<file path="src/rtl/hdu_pkg.sv">
// Hazard-unit shared types, widths and helpers.
package hdu_pkg;

    localparam int CNT_W = 4;

    typedef enum logic {
        RUN       = 1'b0,
        CSR_DRAIN = 1'b1
    } hdu_state_e;

    // Scoreboard lookup; bit 0 is kept at zero by the scoreboard itself.
    function automatic logic sb_hit_f(input logic [31:0] sb, input logic [4:0] idx);
        return sb[idx];
    endfunction

endpackage

</file>
<file path="src/rtl/id_stage_pkg.sv">
// ID-stage shared types: control bundle driven into the IF/ID registers.
package id_stage_pkg;

    typedef struct packed {
        logic stall;
        logic flush;
    } id_hdu_out_t;

endpackage

</file>
<file path="src/rtl/reg_scoreboard.sv">
// Per-register pending-load vector, in-flight load count and sticky
// protocol-error flag for unexpected LSU responses.
module reg_scoreboard
    import hdu_pkg::*;
(
    input  logic             clk,
    input  logic             arst_n,
    input  logic             load_fire,
    input  logic             load_rf_en,
    input  logic [4:0]       load_rd,
    input  logic             resp_valid,
    input  logic [4:0]       resp_rd,
    output logic [31:0]      sb,
    output logic [CNT_W-1:0] count,
    output logic             err
);

    logic [31:0]      sb_d;
    logic [CNT_W-1:0] count_d;
    logic             resp_bad;
    logic             resp_ok;

    // Classify the response: unexpected ones are flagged and otherwise ignored.
    always_comb begin
        resp_bad = resp_valid & ((count == '0) | ((resp_rd != 5'd0) & ~sb_hit_f(sb, resp_rd)));
        resp_ok  = resp_valid & ~resp_bad;
    end

    // Next-state for the pending vector and count.
    // NOTE: every variable gets its default first so always_comb never infers a latch.
    always_comb begin
        sb_d    = sb;
        count_d = count;
        if (load_fire && load_rf_en && (load_rd != 5'd0)) begin
            sb_d[load_rd] = 1'b1;
        end
        if (resp_ok && (resp_rd != 5'd0)) begin
            sb_d[resp_rd] = 1'b0;
        end
        sb_d[0] = 1'b0;
        unique case ({load_fire, resp_ok})
            2'b10:   count_d = count + CNT_W'(1);
            2'b01:   count_d = count - CNT_W'(1);
            default: count_d = count;
        endcase
    end

    // State registers.
    // NOTE: the 32-entry vector is flops, not a RAM, so it is reset like any other state.
    always_ff @(posedge clk or negedge arst_n) begin
        if (!arst_n) begin
            // NOTE: sequential state uses non-blocking assignments only.
            sb    <= '0;
            count <= '0;
            err   <= 1'b0;
        end else begin
            sb    <= sb_d;
            count <= count_d;
            err   <= err | resp_bad;
        end
    end

endmodule

</file>
<file path="src/rtl/load_scoreboard_hdu.sv">
// ID-stage hazard/issue controller: load-use and WAW stalls against
// outstanding loads, CSR-write pipeline drain and mispredict flush.
module load_scoreboard_hdu
    import hdu_pkg::*;
    import id_stage_pkg::*;
#(
    parameter int MAX_OUTSTANDING = 4,
    parameter int DRAIN_CYCLES    = 3
) (
    input  logic        clk,
    input  logic        arst_n,
    input  logic        id_valid_i,
    input  logic [4:0]  id_rs1_i,
    input  logic [4:0]  id_rs2_i,
    input  logic [4:0]  id_rd_i,
    input  logic        id_uses_rs1_i,
    input  logic        id_uses_rs2_i,
    input  logic        id_rf_en_i,
    input  logic        id_dm_rd_en_i,
    input  logic        id_csr_wr_en_i,
    input  logic        ex_mispredict_i,
    input  logic        lsu_resp_valid_i,
    input  logic [4:0]  lsu_resp_rd_i,
    output id_hdu_out_t hdu_o,
    output logic        ex_bubble_o,
    output logic [31:0] pending_o,
    output logic [3:0]  outstanding_o,
    output logic        sb_err_o
);

    hdu_state_e       state_q, state_d;
    logic [CNT_W-1:0] drain_q, drain_d;
    logic [31:0]      sb;
    logic [CNT_W-1:0] count;
    logic             sb_err;
    logic             raw, waw, full, csr_wait;
    logic             stall_c, flush, stall, fire;

    reg_scoreboard u_sb (
        .clk        (clk),
        .arst_n     (arst_n),
        .load_fire  (fire & id_dm_rd_en_i),
        .load_rf_en (id_rf_en_i),
        .load_rd    (id_rd_i),
        .resp_valid (lsu_resp_valid_i),
        .resp_rd    (lsu_resp_rd_i),
        .sb         (sb),
        .count      (count),
        .err        (sb_err)
    );

    // Hazard equations against registered scoreboard state (no response bypass).
    always_comb begin
        raw      = (id_uses_rs1_i & sb_hit_f(sb, id_rs1_i))
                 | (id_uses_rs2_i & sb_hit_f(sb, id_rs2_i));
        waw      = id_rf_en_i & (id_rd_i != 5'd0) & sb_hit_f(sb, id_rd_i);
        full     = id_dm_rd_en_i & (count == CNT_W'(MAX_OUTSTANDING));
        csr_wait = id_csr_wr_en_i & (count != '0);
        stall_c  = (id_valid_i & (raw | waw | full | csr_wait)) | (state_q == CSR_DRAIN);
        flush    = ex_mispredict_i;
        stall    = stall_c & ~flush;
        fire     = id_valid_i & ~stall_c & ~flush;
    end

    // Drain FSM next-state: a fired CSR write holds ID for DRAIN_CYCLES cycles.
    always_comb begin
        state_d = state_q;
        drain_d = drain_q;
        unique case (state_q)
            RUN: begin
                if (fire && id_csr_wr_en_i) begin
                    state_d = CSR_DRAIN;
                    drain_d = CNT_W'(DRAIN_CYCLES);
                end
            end
            CSR_DRAIN: begin
                if (flush || (drain_q == CNT_W'(1))) begin
                    state_d = RUN;
                    drain_d = '0;
                end else begin
                    drain_d = drain_q - CNT_W'(1);
                end
            end
            default: begin
                state_d = RUN;
                drain_d = '0;
            end
        endcase
    end

    // Drain FSM state register.
    always_ff @(posedge clk or negedge arst_n) begin
        if (!arst_n) begin
            state_q <= RUN;
            drain_q <= '0;
        end else begin
            state_q <= state_d;
            drain_q <= drain_d;
        end
    end

    // Outputs; combinational controls are masked so reset silences them at once.
    always_comb begin
        hdu_o.stall   = stall & arst_n;
        hdu_o.flush   = flush & arst_n;
        ex_bubble_o   = (stall | flush) & arst_n;
        pending_o     = sb;
        outstanding_o = count;
        sb_err_o      = sb_err;
    end

endmodule

</file>
<file path="config.mk">
export PLATFORM = asap7
export DESIGN_NAME = load_scoreboard_hdu
export DESIGN_NICKNAME = d
export VERILOG_FILES = /design/src/rtl/hdu_pkg.sv /design/src/rtl/id_stage_pkg.sv /design/src/rtl/reg_scoreboard.sv /design/src/rtl/load_scoreboard_hdu.sv
export SDC_FILE = /design/constraint.sdc
export NUM_CORES = 1
export LEC_CHECK = 0
export BUFFER_PORTS_ARGS = -buffer_cell BUFx2_ASAP7_75t_R
export CAP_MARGIN = 20
export CORE_MARGIN = 2.5
export CORE_UTILIZATION = 58
export CORNER = BC
export DETAILED_ROUTE_END_ITERATION = 12
export GPL_TIMING_DRIVEN = 0
export PLACE_DENSITY = 0.82
export SLEW_MARGIN = 20
export SYNTH_ARGS = -nofsm -noshare
export SYNTH_HDL_FRONTEND = slang
export SYNTH_HIERARCHICAL = 1
export SYNTH_MINIMUM_KEEP_SIZE = 0
export SYNTH_SLANG_ARGS = --single-unit
</file>
<file path="constraint.sdc">
# times in ps, capacitances in fF
create_clock -name clk -period 399 [get_ports clk]
set_input_delay 59.85 -clock clk [delete_from_list [all_inputs] [get_ports clk]]
set_output_delay 59.85 -clock clk [all_outputs]
set_load 1 [all_outputs]
</file>
=== Yosys cells after proc, flatten, opt, wreduce, memory -nomap -nowiden ===
Index checks and enable logic that the tools add are counted.
Widths: inputs -> output; s select.

* Register bits after elaboration: 41
* Input bits: 30
* Output and inout bits: 40
* Word-level logic and storage cells: 85

* $add $sub $neg: 3
* Magnitude comparators: 6
* Equal/unequal tests: 5
* Multiplexer cells: 21
* Bitwise logic cells: 33
* Reductions and logical operators: 12

{| class="wikitable"
|+ Operator list
! cell !! count
|-
| $mux 32 || 2
|-
| $and 32x32->32 || 1
|-
| $not 32->32 || 1
|-
| $or 32x32->32 || 1
|-
| $lt 5x6->1 const B || 4
|-
| $bmux 1 s5 || 4
|-
| $and 1x1->1 || 17
|-
| $pmux 4 s2 || 2
|-
| $demux 1 s5 || 2
|-
| $ge 5x1->1 const B || 2
|-
| $reduce_bool 5->1 || 2
|-
| $mux 1 || 8
|-
| $mux 4 || 2
|-
| $or 1x1->1 || 8
|-
| $sub 4x1->4 const B || 2
|-
| $logic_and 1x1->1 || 6
|-
| $not 1->1 || 5
|-
| $add 4x1->4 const B || 1
|-
| $eq 4x1->1 const B || 1
|-
| $eq 4x3->1 const B || 1
|-
| $logic_not 4->1 || 1
|-
| $reduce_bool 4->1 || 1
|-
| $eq 2x1->1 const B || 1
|-
| $eq 2x2->1 const B || 1
|-
| other kinds (4) || 4
|}

=== Depth between registers and ports, before layout ===
Gate-level depths: netlist (run 1).

* Depth after elaboration: 18
* Mapped depth: 16

=== Cells and area by module ===
Netlist (run 1), hierarchy kept.

{| class="wikitable"
|+ Modules (own cells, without submodules)
! module !! instances !! cells each !! area an instance (sq um) !! seq. area each (sq um)
|-
| reg_scoreboard || 1 || 282 || 35.211 || 13.647
|-
| load_scoreboard_hdu || 1 || 230 || 22.614 || 1.895
|}

=== Worst setup path after synthesis (run 1) ===
No wires, ideal clock.

* Kind: input to register
* From: in id_rd_i[0]
* To: reg u_sb.count[1]
* Setup time: 14.8 ps
* Data arrival time: 345.7 ps
* Data required time: 384.2 ps
* Setup slack: 38.5 ps
* Stages: 15
* Cells stage by stage: BUFx6f AND2x4 AO21x1 AO22x1 OR4x1 AO32x1 OR2x4 NOR2x1 BUFx2 INVx1 AND2x2 FAx1 AND2x2 OAI21x1 OA211x2

* Word-level cells in the longest chain between the ends: 14

{| class="wikitable"
|+ RTL lines
! item !! RTL line !! text
|-
| start: declaration || load_scoreboard_hdu.sv:15 || <nowiki>input logic [4:0] id_rd_i,</nowiki>
|-
| $bmux 1 s5 / $reduce_bool 5->1 (equally long branches) || hdu_pkg.sv:13, load_scoreboard_hdu.sv:56 ||
|-
| $mux 1 (not written as such) / $and 1x1->1 (equally long branches) || hdu_pkg.sv:13, load_scoreboard_hdu.sv:56 ||
|-
| $and 1x1->1 * || load_scoreboard_hdu.sv:56 || <nowiki>waw = id_rf_en_i & (id_rd_i != 5'd0) & sb_hit_f(sb, id_rd_i);</nowiki>
|-
| $or 1x1->1 * (3 in a row) || load_scoreboard_hdu.sv:59 || <nowiki>stall_c = (id_valid_i & (raw | waw | full | csr_wait)) | (state_q == CSR_DRAIN);</nowiki>
|-
| $and 1x1->1 * || load_scoreboard_hdu.sv:59 ||
|-
| $or 1x1->1 * || load_scoreboard_hdu.sv:59 ||
|-
| $not 1->1 * || load_scoreboard_hdu.sv:62 || <nowiki>fire = id_valid_i & ~stall_c & ~flush;</nowiki>
|-
| $and 1x1->1 * (2 in a row) || load_scoreboard_hdu.sv:62 ||
|-
| $and 1x1->1 * || load_scoreboard_hdu.sv:42 || <nowiki>.load_fire (fire & id_dm_rd_en_i),</nowiki>
|-
| $eq 2x1->1 / $eq 2x2->1 (equally long branches) || reg_scoreboard.sv:41 || <nowiki>unique case ({load_fire, resp_ok})</nowiki>
|-
| $pmux 4 s2 / $reduce_bool 2->1 (equally long branches) || -- ||
|-
| end signal: assignment || reg_scoreboard.sv:58 || <nowiki>count <= count_d;</nowiki>
|-
| end: declaration || reg_scoreboard.sv:14 || <nowiki>output logic [CNT_W-1:0] count,</nowiki>
|}

Every way passes the cells marked *; elsewhere a longest branch is shown, timed or not. The select of a mux whose other input is x is not followed.
A chain may end at the register's enable or synchronous reset.

=== Worst setup path after layout (run 1) ===
* From: reg u_sb.sb[27]
* To: reg u_sb.count[1]

* Word-level cells in the longest chain between the ends: 15

{| class="wikitable"
|+ RTL lines
! item !! RTL line !! text
|-
| start: declaration || reg_scoreboard.sv:13 || <nowiki>output logic [31:0] sb,</nowiki>
|-
| start signal: assignment || reg_scoreboard.sv:53 || <nowiki>sb <= '0;</nowiki>
|-
| start signal: assignment || reg_scoreboard.sv:57 || <nowiki>sb <= sb_d;</nowiki>
|-
| $bmux 1 s5 || hdu_pkg.sv:13 || <nowiki>return sb[idx];</nowiki>
|-
| $mux 1 (not written as such) || hdu_pkg.sv:13 ||
|-
| $and 1x1->1, on equally long branches || load_scoreboard_hdu.sv:54, load_scoreboard_hdu.sv:55 ||
|-
| $or 1x1->1 || load_scoreboard_hdu.sv:55 || <nowiki>| (id_uses_rs2_i & sb_hit_f(sb, id_rs2_i));</nowiki>
|-
| $or 1x1->1 (3 in a row) || load_scoreboard_hdu.sv:59 ||
|-
| $and 1x1->1 || load_scoreboard_hdu.sv:59 ||
|-
| $or 1x1->1 || load_scoreboard_hdu.sv:59 ||
|-
| $not 1->1 || load_scoreboard_hdu.sv:62 ||
|-
| $and 1x1->1 (2 in a row) || load_scoreboard_hdu.sv:62 ||
|-
| $and 1x1->1 || load_scoreboard_hdu.sv:42 ||
|-
| $eq 2x1->1 / $eq 2x2->1 (equally long branches) || reg_scoreboard.sv:41 ||
|-
| $pmux 4 s2 / $reduce_bool 2->1 (equally long branches) || -- ||
|}

Parallel ways exist; a longest one is shown, timed or not. The select of a mux whose other input is x is not followed.

==> impl_metrics.tcl, run 1 <==
set metrics [dict create \
    n_antenna_cell 0 \
    async_flop_share 1.00 \
    setup_viol 0 \
    gp_congestion 0.563 \
    cts_htree_levels 2 \
    rows 36 \
    die_w_um 15.0 \
    port_buffers 64 \
    grt_pass1_vias 4651 \
    first_pass_iters 4 \
    r2r_slack_ps 12 \
    cts_setup_buffers 0 \
    initial_core_util 0.599 \
    yosysUniqueCellTypes 42 \
    ys_seq_area_frac 0.269 \
    vias 5185 \
    hold_viol 0 \
    report.final.slew_viol_count 0 \
    synth-main-ff-cell "DFFASRHQNx1" \
    dpl.hpwl_um 1280 \
    drtIter0Drc 126 \
    status "complete, no violations" \
    crit_required_ps 428 \
    timing.rr.start "u_sb/sb[27]$_DFF_PN0_" \
    cts_hold_buf 0 \
    final_common_cell "INVx1" \
    drt_wl_total_um 1550 \
    avgSynthCellArea_um2 0.113 \
    io_pins 70 \
    route.detailed.drc 0 \
    fin_setup_tns_ps 0 \
    layout_common_cells "97 x INVx1, 81 x BUFx2, 56 x NAND2x1" \
    hold_path_class "in2async" \
    clk_pin_slew_ps 30 \
    ctsResizeCount 0 \
    wire_per_inst_um 2.23 \
    rr_worst_depth 15 \
    path_max_fanout 10 \
    fin_crit_ps 387 \
    cts-root-buf "BUFx2" \
    worstSetupStartpointType "flop" \
    core_area_um2 96.6 \
    syn_inst 512 \
    yosys_warnings 33 \
    cts_sinks 41 \
    fin_skew_ps 4.31 \
    area_growth_pct 15.9 \
    layout.nets 653 \
    ys_ff_latch 41 \
    die_h_um 15.0 \
    fin_cells 695 \
    finish.utilization 0.694 \
    layout-drive-gt1-share 0.363 \
    max_cap_viol_count 0 \
    clk_latency_ps 42 \
    vias_per_cell 7.46 \
    path_class "reg2reg" \
    worst_slew_pin_slew_ps 156 \
    synth_area_um2 57.8 \
    grt_pass1_wl_um 2380 \
    cts-buffers-inserted 5 \
    layout_worst_path_cycle_share 0.969 \
    track_usage 0.0805 \
    arrival_ps 415 \
    ant_nets 0 \
    p_per_area_nw_per_um2 11200 \
    r2r-end "u_sb/count[1]$_DFFE_PN0P_" \
    rsz0062_at_grt "false" \
    slew_headroom 0.513 \
    max_freq_mhz 2590 \
    clock_path_buffers 2 \
    end_kind "flop" \
    dp_cells 687 \
    die_area_um2 225 \
    overflow 0 \
    grt_max_degree 44 \
    p_leak_uw 0.0377 \
    peakVddDrop_mv 3.90 \
    cts_tree "built" \
]
state kept, by name, summed over array words and instances, names as in the netlist:
name and cells:
u_sb/count 4, u_sb/sb 31, u_sb/err 1, state_q 1, drain_q 4
area by class of cell:
type	instances	area [um2]
Tap cell	72	2.10
Inverter	98	4.30
Sequential cell	41	15.5
Multi-Input combinational cell	346	35.5
Clock buffer	6	0.539
Clock inverter	2	0.160
Timing Repair Buffer	64	4.67
Fill cell	572	29.6
Buffer	24	2.36
Tie cell	42	1.84
cells in the mapped netlist, types with 2 or more instances:
cell	count	area [um2]
AND2x4	2	0.292
AOI21x1	26	3.03
INVx1	97	4.24
DFFASRHQNx1	41	15.5
BUFx2	12	0.875
BUFx3	6	0.525
OA211x2	49	5.72
AO32x1	2	0.233
OR2x2	2	0.175
NOR2x1	16	1.40
AO21x1	27	2.36
OA22x2	2	0.292
OR5x1	2	0.233
AND4x1	10	1.02
OR4x1	14	1.43
AO22x1	3	0.394
AO221x1	2	0.292
NAND2x1	56	4.90
OAI21x1	6	0.700
AO21x2	2	0.204
TIEHIx1	2	0.0875
AOI211x1	5	0.875
AND3x1	22	1.92
AND2x2	26	2.27
BUFx6f	4	0.583
OA21x2	40	4.08
OR3x1	21	1.84
critical path: stages, from the launching register on:
cell	delay, ps
DFFASRHQNx1	50
INVx1	23
AND2x4	21
AO21x1	15
AO22x1	19
OR4x1	26
AO32x1	25
OR2x4	24
NOR2x1	8
BUFx2	24
INVx1	20
AND2x2	22
FAx1	42
AND2x2	23
OAI21x1	8
OA211x2	19
stage by stage:
stage | area, um2 | hold slack, ps | total power (uW) | setup WS [ps]
floorplan | 59.5 | 41.1 | 566 | 38.5
global placement | 66.3 | 43.0 | 657 | -7.23
detailed placement | 66.3 | 43.8 | 666 | -10.7
CTS | 67.0 | 33.7 | 748 | 16.1
global route | 67.0 | 31.6 | 777 | 1.74
finish | 67.0 | 32.8 | 751 | 12.5
cell families after synthesis:
kind of cell             share of synthesized area
AND/OR/NAND/NOR                              0.280
other                                      0.00227
XOR/XNOR                                   0.00580
adder cells (fa/ha/maj)                    0.00353
buffers and inverters                        0.115
flip-flops                                   0.269
AO/OA/AOI/OAI                                0.325
layer usage:
metal  up-vias  routed length [um]  GRT usage
M1        1928                   -          -
M5           0                  65     0.0228
M7           -                   0          0
M4          52                 186     0.0184
M2        2757                 514      0.175
M3         448                 786      0.171
M6           0                   0          0
worst max path at each step:
stage                                from                         to  slack (ps)  cells after the start
floorplan                      id_rd_i[0]  u_sb/count[1]$_DFFE_PN0P_          39                     15
global placement               id_rd_i[0]  u_sb/count[1]$_DFFE_PN0P_          -7                     16
detailed placement             id_rd_i[0]  u_sb/count[1]$_DFFE_PN0P_         -11                     16
CTS                 u_sb/sb[27]$_DFF_PN0_  u_sb/count[1]$_DFFE_PN0P_          16                     15
global route        u_sb/sb[27]$_DFF_PN0_  u_sb/count[1]$_DFFE_PN0P_           2                     15
finish              u_sb/sb[27]$_DFF_PN0_  u_sb/count[1]$_DFFE_PN0P_          12                     15
where the power goes:
| part | internal (uW) | total [uW] | switching (uW) | leakage (uW) |
|---|---|---|---|---|
| combinational | 203 | 420 | 217 | 0.0323 |
| sequential | 202 | 243 | 41.1 | 0.00490 |
| clock | 31.5 | 87.9 | 56.3 | 0.000484 |
| total | 437 | 751 | 314 | 0.0377 |
Power figures use the tool's default switching activity.
==> run 2: changes to the inputs <==
PLACE_DENSITY = 0.83   (was 0.82)
SYNTH_HIERARCHICAL = not set   (was 1)
SYNTH_MINIMUM_KEEP_SIZE = not set   (was 0)
==> run 2 against run 1 <==
Effect of this change: worst hold slack better by 0.093 ps; first-iteration DRC count up 64%; design area down 1.4%; count of clock-buffer cells in the layout down 1; power down 0.88%; largest cell class unchanged.
==> impl_metrics.tcl, run 2 <==
set metrics [dict create \
    p_per_area_nw_per_um2 11300 \
    fin_setup_tns_ps 0 \
    avgSynthCellArea_um2 0.120 \
    crit_required_ps 339 \
    track_usage 0.0834 \
    cts-root-buf "BUFx2" \
    gp_congestion 0.588 \
    multi_input_area_um2 34.9 \
    wire_per_inst_um 2.45 \
    n_antenna_cell 0 \
    worstSetupStartpointType "flop" \
    setup_viol 0 \
    cts_setup_buffers 0 \
    core_area_um2 92.9 \
    vias 5156 \
    seqCellArea_um2 15.5 \
    p_total_uw 744 \
    path_class "reg2out" \
    dpl.hpwl_um 1260 \
    reg_top3 "u_sb.sb (31), drain_q (4), u_sb.count (4)" \
    first_pass_iters 4 \
    ant_nets 0 \
    cts-buffers-inserted 5 \
    path_cells "INVx1 -> OA211x2 -> OR3x1 -> AO22x1 -> OA221x2 -> OR4x1 -> BUFx6f -> AO21x1 -> AO21x1 -> BUFx2" \
    syn_inst 473 \
    ys_ff_latch 41 \
    async_flop_share 1.00 \
    layout.nets 614 \
    grt_pass1_vias 4428 \
    final_common_cell "BUFx2" \
    vias_per_cell 7.88 \
    fill_cells 557 \
    path_common_cell "AO21x1" \
    die_w_um 14.9 \
    cts_hold_buf 0 \
    area_growth_pct 16.3 \
    largest_reg_flops 31 \
    overflow 0 \
    p_leak_uw 0.0365 \
    clk_latency_ps 44 \
    route.detailed.drc 0 \
    clk_pin_slew_ps 34 \
    status "complete, no violations" \
    drtIter0Drc 207 \
    ctsResizeCount 0 \
    yosysUniqueCellTypes 34 \
    synth_area_um2 56.8 \
    cts_htree_levels 2 \
    slowest_stage "DFFASRHQNx1" \
    grt_pass1_wl_um 2430 \
    synth_commonest_cells "64 x INVx1, 61 x OA211x2, 60 x NAND2x1, 41 x DFFASRHQNx1, 39 x OR3x1" \
    max_freq_mhz 2680 \
    yosysMostFrequentCell "INVx1" \
    netlist.area_leader.share 0.274 \
    fin_skew_ps 5.31 \
    cts_tree "built" \
    layout-drive-gt1-share 0.361 \
    top_register "u_sb.sb" \
    drt_wl_total_um 1600 \
    slew_headroom 0.561 \
    die_area_um2 222 \
    die_h_um 14.9 \
    report.final.slew_viol_count 0 \
    worst_slew_pin_slew_ps 140 \
    hold_path_class "in2reg" \
    rows 35 \
    synth.area.top_cells "DFFASRHQNx1 27%, OA211x2 13%, NAND2x1 9.2%" \
    end_kind "primary output" \
    synth-main-ff-cell "DFFASRHQNx1" \
    clock_path_buffers 2 \
    peakVddDrop_mv 3.01 \
    layout_worst_path_cycle_share 0.935 \
    io_pins 70 \
    hold_viol 0 \
    fin_crit_ps 373 \
    arrival_ps 313 \
    yosys_warnings 1 \
    ys_seq_area_frac 0.274 \
    port_buffers 63 \
    layout_common_cells "91 x BUFx2, 64 x INVx1, 61 x OA211x2" \
    path_max_fanout 7 \
    max_cap_viol_count 0 \
    rsz0062_at_grt "false" \
    cts_sinks 41 \
    synth_area_leader_cell "DFFASRHQNx1" \
    slowest_delay_ps 65 \
    grt_max_degree 45 \
    initial_core_util 0.612 \
]
-- run 2: changes by cell type after synthesis, sizes merged, moves of 15 or more --
| cell | change |
|---|---|
| AOI21 | -24 |
| AOI22 | +30 |
| BUF | +15 |
| INV | -34 |
| OA21 | -25 |
| OR3 | +18 |
-- run 2: layout make-up --
cell class,instances,area share
Buffer,39,0.0532
Tie cell,42,0.0278
Clock inverter,3,0.00772
Multi-Input combinational cell,327,0.528
Sequential cell,41,0.235
Clock buffer,5,0.00552
Inverter,64,0.0424
Tap cell,70,0.0309
Timing Repair Buffer,63,0.0695
-- run 2: critical path: cells and delay by family (launching register included) --
| family | cells | cell delay, ps |
|---|---|---|
| simple gates | 2 | 50 |
| buf+inv | 3 | 45 |
| compound gates | 5 | 107 |
| flops | 1 | 65 |
-- run 2: power by group --
group | total, uW | switching, uW | internal [uW]
Clock | 84.7 | 60.8 | 23.9
Combinational | 384 | 200 | 184
Sequential | 276 | 59.3 | 217
-- run 2: path summary, 6_finish.rpt --
check / from / to / slack [ps] / cells past startpoint
max: u_sb.sb[30]$_DFF_PN0_ / ex_bubble_o / 26 / 10
min: lsu_resp_valid_i / u_sb.err$_DFF_PN0_ / 33 / 3
max reg2reg: u_sb.sb[30]$_DFF_PN0_ / u_sb.count[2]$_DFFE_PN0P_ / 54 / 13
min reg2reg: u_sb.err$_DFF_PN0_ / u_sb.err$_DFF_PN0_ / 38 / 1
max in group asynchronous: arst_n / u_sb.sb[6]$_DFF_PN0_ / 330 / 1
min in group asynchronous: arst_n / u_sb.err$_DFF_PN0_ / 39 / 1
-- run 2: per-layer routing --
layer / global-route usage / share of wire / routed length, um / vias up
M2: 0.184 / 0.33 / 521 / 2676
M1: - / - / - / 1846
M5: 0.0221 / 0.035 / 56 / 0
M6: 0 / 0 / 0 / 0
M3: 0.164 / 0.47 / 749 / 580
M4: 0.0353 / 0.17 / 274 / 54
M7: 0 / 0 / 0 / -
-- run 2: logic make-up (layout without fill, tap and decap cells) --
family	after synthesis	count (layout)	share of synthesized area
and+or+nand+nor	184	184	0.294
AOI/OAI and AO/OA	139	139	0.307
buffers and inverters	103	174	0.111
DFF	41	41	0.274
xor gates and xnor gates	3	3	0.00898
other	2	42	0.00154
adders and majority gates	1	1	0.00359
-- run 2: through the flow --
stage | instance area, um2 | setup slack, ps | hold WS (ps) | util | instances
3_5_place_dp | 65.2 | 27.8 | 37.5 | 0.702 | 646
4_1_cts | 66.1 | 28.5 | 32.6 | 0.711 | 654
3_3_place_gp | 65.2 | 29.1 | 36.9 | 0.702 | 646
2_1_floorplan | 58.6 | 44.9 | 35.8 | - | 513
5_1_grt | 66.1 | 19.8 | 32.2 | 0.711 | 654
6_report | 66.1 | 25.9 | 32.9 | 0.711 | 654
==> run 3: changes to the inputs <==
CORE_UTILIZATION = 50   (was 58)
PLACE_DENSITY = 0.73   (was 0.83)
==> run 3 against run 2 <==
Effect of this change: critical path depth unchanged; worst hold slack hardly changed; final cell count increased by 0.92%; die area increased by 10%; via count about the same; power up 2.4%; sequential power is essentially flat; flip-flop and latch count is the same; worst setup slack improved by 5.7 ps; design area increased by 0.26%; wire length grew 4.8%; critical path type unchanged.
==> impl_metrics.tcl, run 3 (synthesis results as in run 2) <==
set metrics [dict create \
    status "complete, no violations" \
    grt_pass1_vias 4408 \
    hold_path_class "in2async" \
    n_antenna_cell 0 \
    slew_headroom 0.470 \
    initial_core_util 0.523 \
    layout_common_cells "91 x BUFx2, 64 x INVx1, 61 x OA211x2" \
    grt_pass1_wl_um 2530 \
    pwr-share-comb 0.506 \
    cts_htree_levels 2 \
    vias 5151 \
    arrival_ps 308 \
    cts-buffers-inserted 5 \
    peakVddDrop_mv 4.15 \
    cts_hold_buf 0 \
    final_common_cell "BUFx2" \
    cts_setup_buffers 0 \
    rr_worst_depth 13 \
    ctsResizeCount 0 \
    worstSetupStartpointType "flop" \
    top_register "u_sb.sb" \
    vias_per_cell 7.80 \
    route.detailed.drc 0 \
    fin_area_um2 66.2 \
    worst_slew_pin_slew_ps 170 \
    clk_pin_slew_ps 27 \
    fin_crit_ps 367 \
    path_class "reg2out" \
    rows 38 \
    dp_cells 652 \
    io_pins 70 \
    layout_worst_path_cycle_share 0.921 \
    switching_share 0.412 \
    wire_per_inst_um 2.54 \
    fin_cells 660 \
    area_growth_pct 16.6 \
    die_h_um 15.7 \
    cts-root-buf "BUFx2" \
    first_pass_iters 5 \
    rsz0062_at_grt "false" \
    dpl.hpwl_um 1320 \
    port_buffers 63 \
    clk_latency_ps 42 \
    clock_path_buffers 2 \
    die_w_um 15.7 \
    setup_viol 0 \
    reg_top3 "u_sb.sb (31), drain_q (4), u_sb.count (4)" \
    power_frac_seq 0.362 \
    largest_reg_flops 31 \
    grt_max_degree 45 \
    cts_tree "built" \
    overflow 0 \
    ant_nets 0 \
    gp_congestion 0.609 \
    drtIter0Drc 127 \
    report.final.slew_viol_count 0 \
    placed_cell_area_um2 65.4 \
    internal_power_uw 448 \
    layout.nets 614 \
    p_leak_uw 0.0367 \
    path_max_fanout 7 \
    crit_required_ps 339 \
    fin_skew_ps 4.34 \
    drt_wl_total_um 1680 \
    layout-drive-gt1-share 0.361 \
    core_area_um2 109 \
    hold_viol 0 \
    max_cap_viol_count 0 \
    switchingPower_uw 314 \
    die_area_um2 245 \
    p_per_area_nw_per_um2 11500 \
    clock_power_share 0.133 \
    cts_sinks 41 \
    track_usage 0.0801 \
    max_freq_mhz 2720 \
    end_kind "primary output" \
    fin_setup_tns_ps 0 \
]
[run 3: changes by cell type in the layout (fill, tap and decap cells not counted), sizes merged]
| cell | change |
|---|---|
| BUF | +2 |
| CKINVDC | -1 |
| INV | -1 |
[run 3: worst paths after layout]
path | startpoint | endpoint | slack [ps]
min | arst_n | u_sb.sb[9]$_DFF_PN0_ | 33
min reg2reg | u_sb.err$_DFF_PN0_ | u_sb.err$_DFF_PN0_ | 37
max reg2reg | u_sb.sb[5]$_DFF_PN0_ | u_sb.count[2]$_DFFE_PN0P_ | 56
max | u_sb.sb[5]$_DFF_PN0_ | ex_bubble_o | 32
min in group clk | lsu_resp_valid_i | u_sb.err$_DFF_PN0_ | 34
max in group asynchronous | arst_n | drain_q[0]$_DFFE_PN0P_ | 321
[run 3: power by group through the flow]
stage	Sequential [uW]	Clock (uW)	Combinational, uW
floorplan	269	0	286
global placement	278	0	382
detailed placement	280	0	384
CTS	275	102	386
global route	279	106	403
finish	276	101	385
[run 3: cell type report]
cell class	instances	area (um2)
fillers	617	42.4
multi-input cells	327	34.9
flip-flops and latches	41	15.5
repair buffers	63	4.59
plain buffers	39	3.51
inverters	64	2.80
well taps	76	2.22
tie cells	42	1.84
clock buffers	7	0.773
clock inverters	1	0.102
[run 3: per-stage QoR]
stage	setup slack, ps	util	hold slack, ps	power, uW
2_1_floorplan	44.9	-	35.8	555
3_3_place_gp	27.9	0.602	36.9	660
3_5_place_dp	27.2	0.602	37.7	664
4_1_cts	29.1	0.610	32.5	763
5_1_grt	19.7	0.610	31.8	789
6_report	31.6	0.610	33.0	762
[run 3: critical path, cell delays in order (launching register included)]
cell and delay (ps):
DFFASRHQNx1 57, INVx1 20, OA211x2 27, OA211x2 22, OR4x1 28, OA31x2 19, OR4x1 28, BUFx6f 16
AO21x1 17, AO21x1 15, BUFx2 15
[run 3: per-layer routing]
layer,GRT usage,vias up,routed length (um)
M1,-,1845,-
M2,0.184,2777,583
M3,0.154,466,786
M4,0.0267,63,237
M5,0.0244,0,71
M6,0,0,0
M7,0,-,0
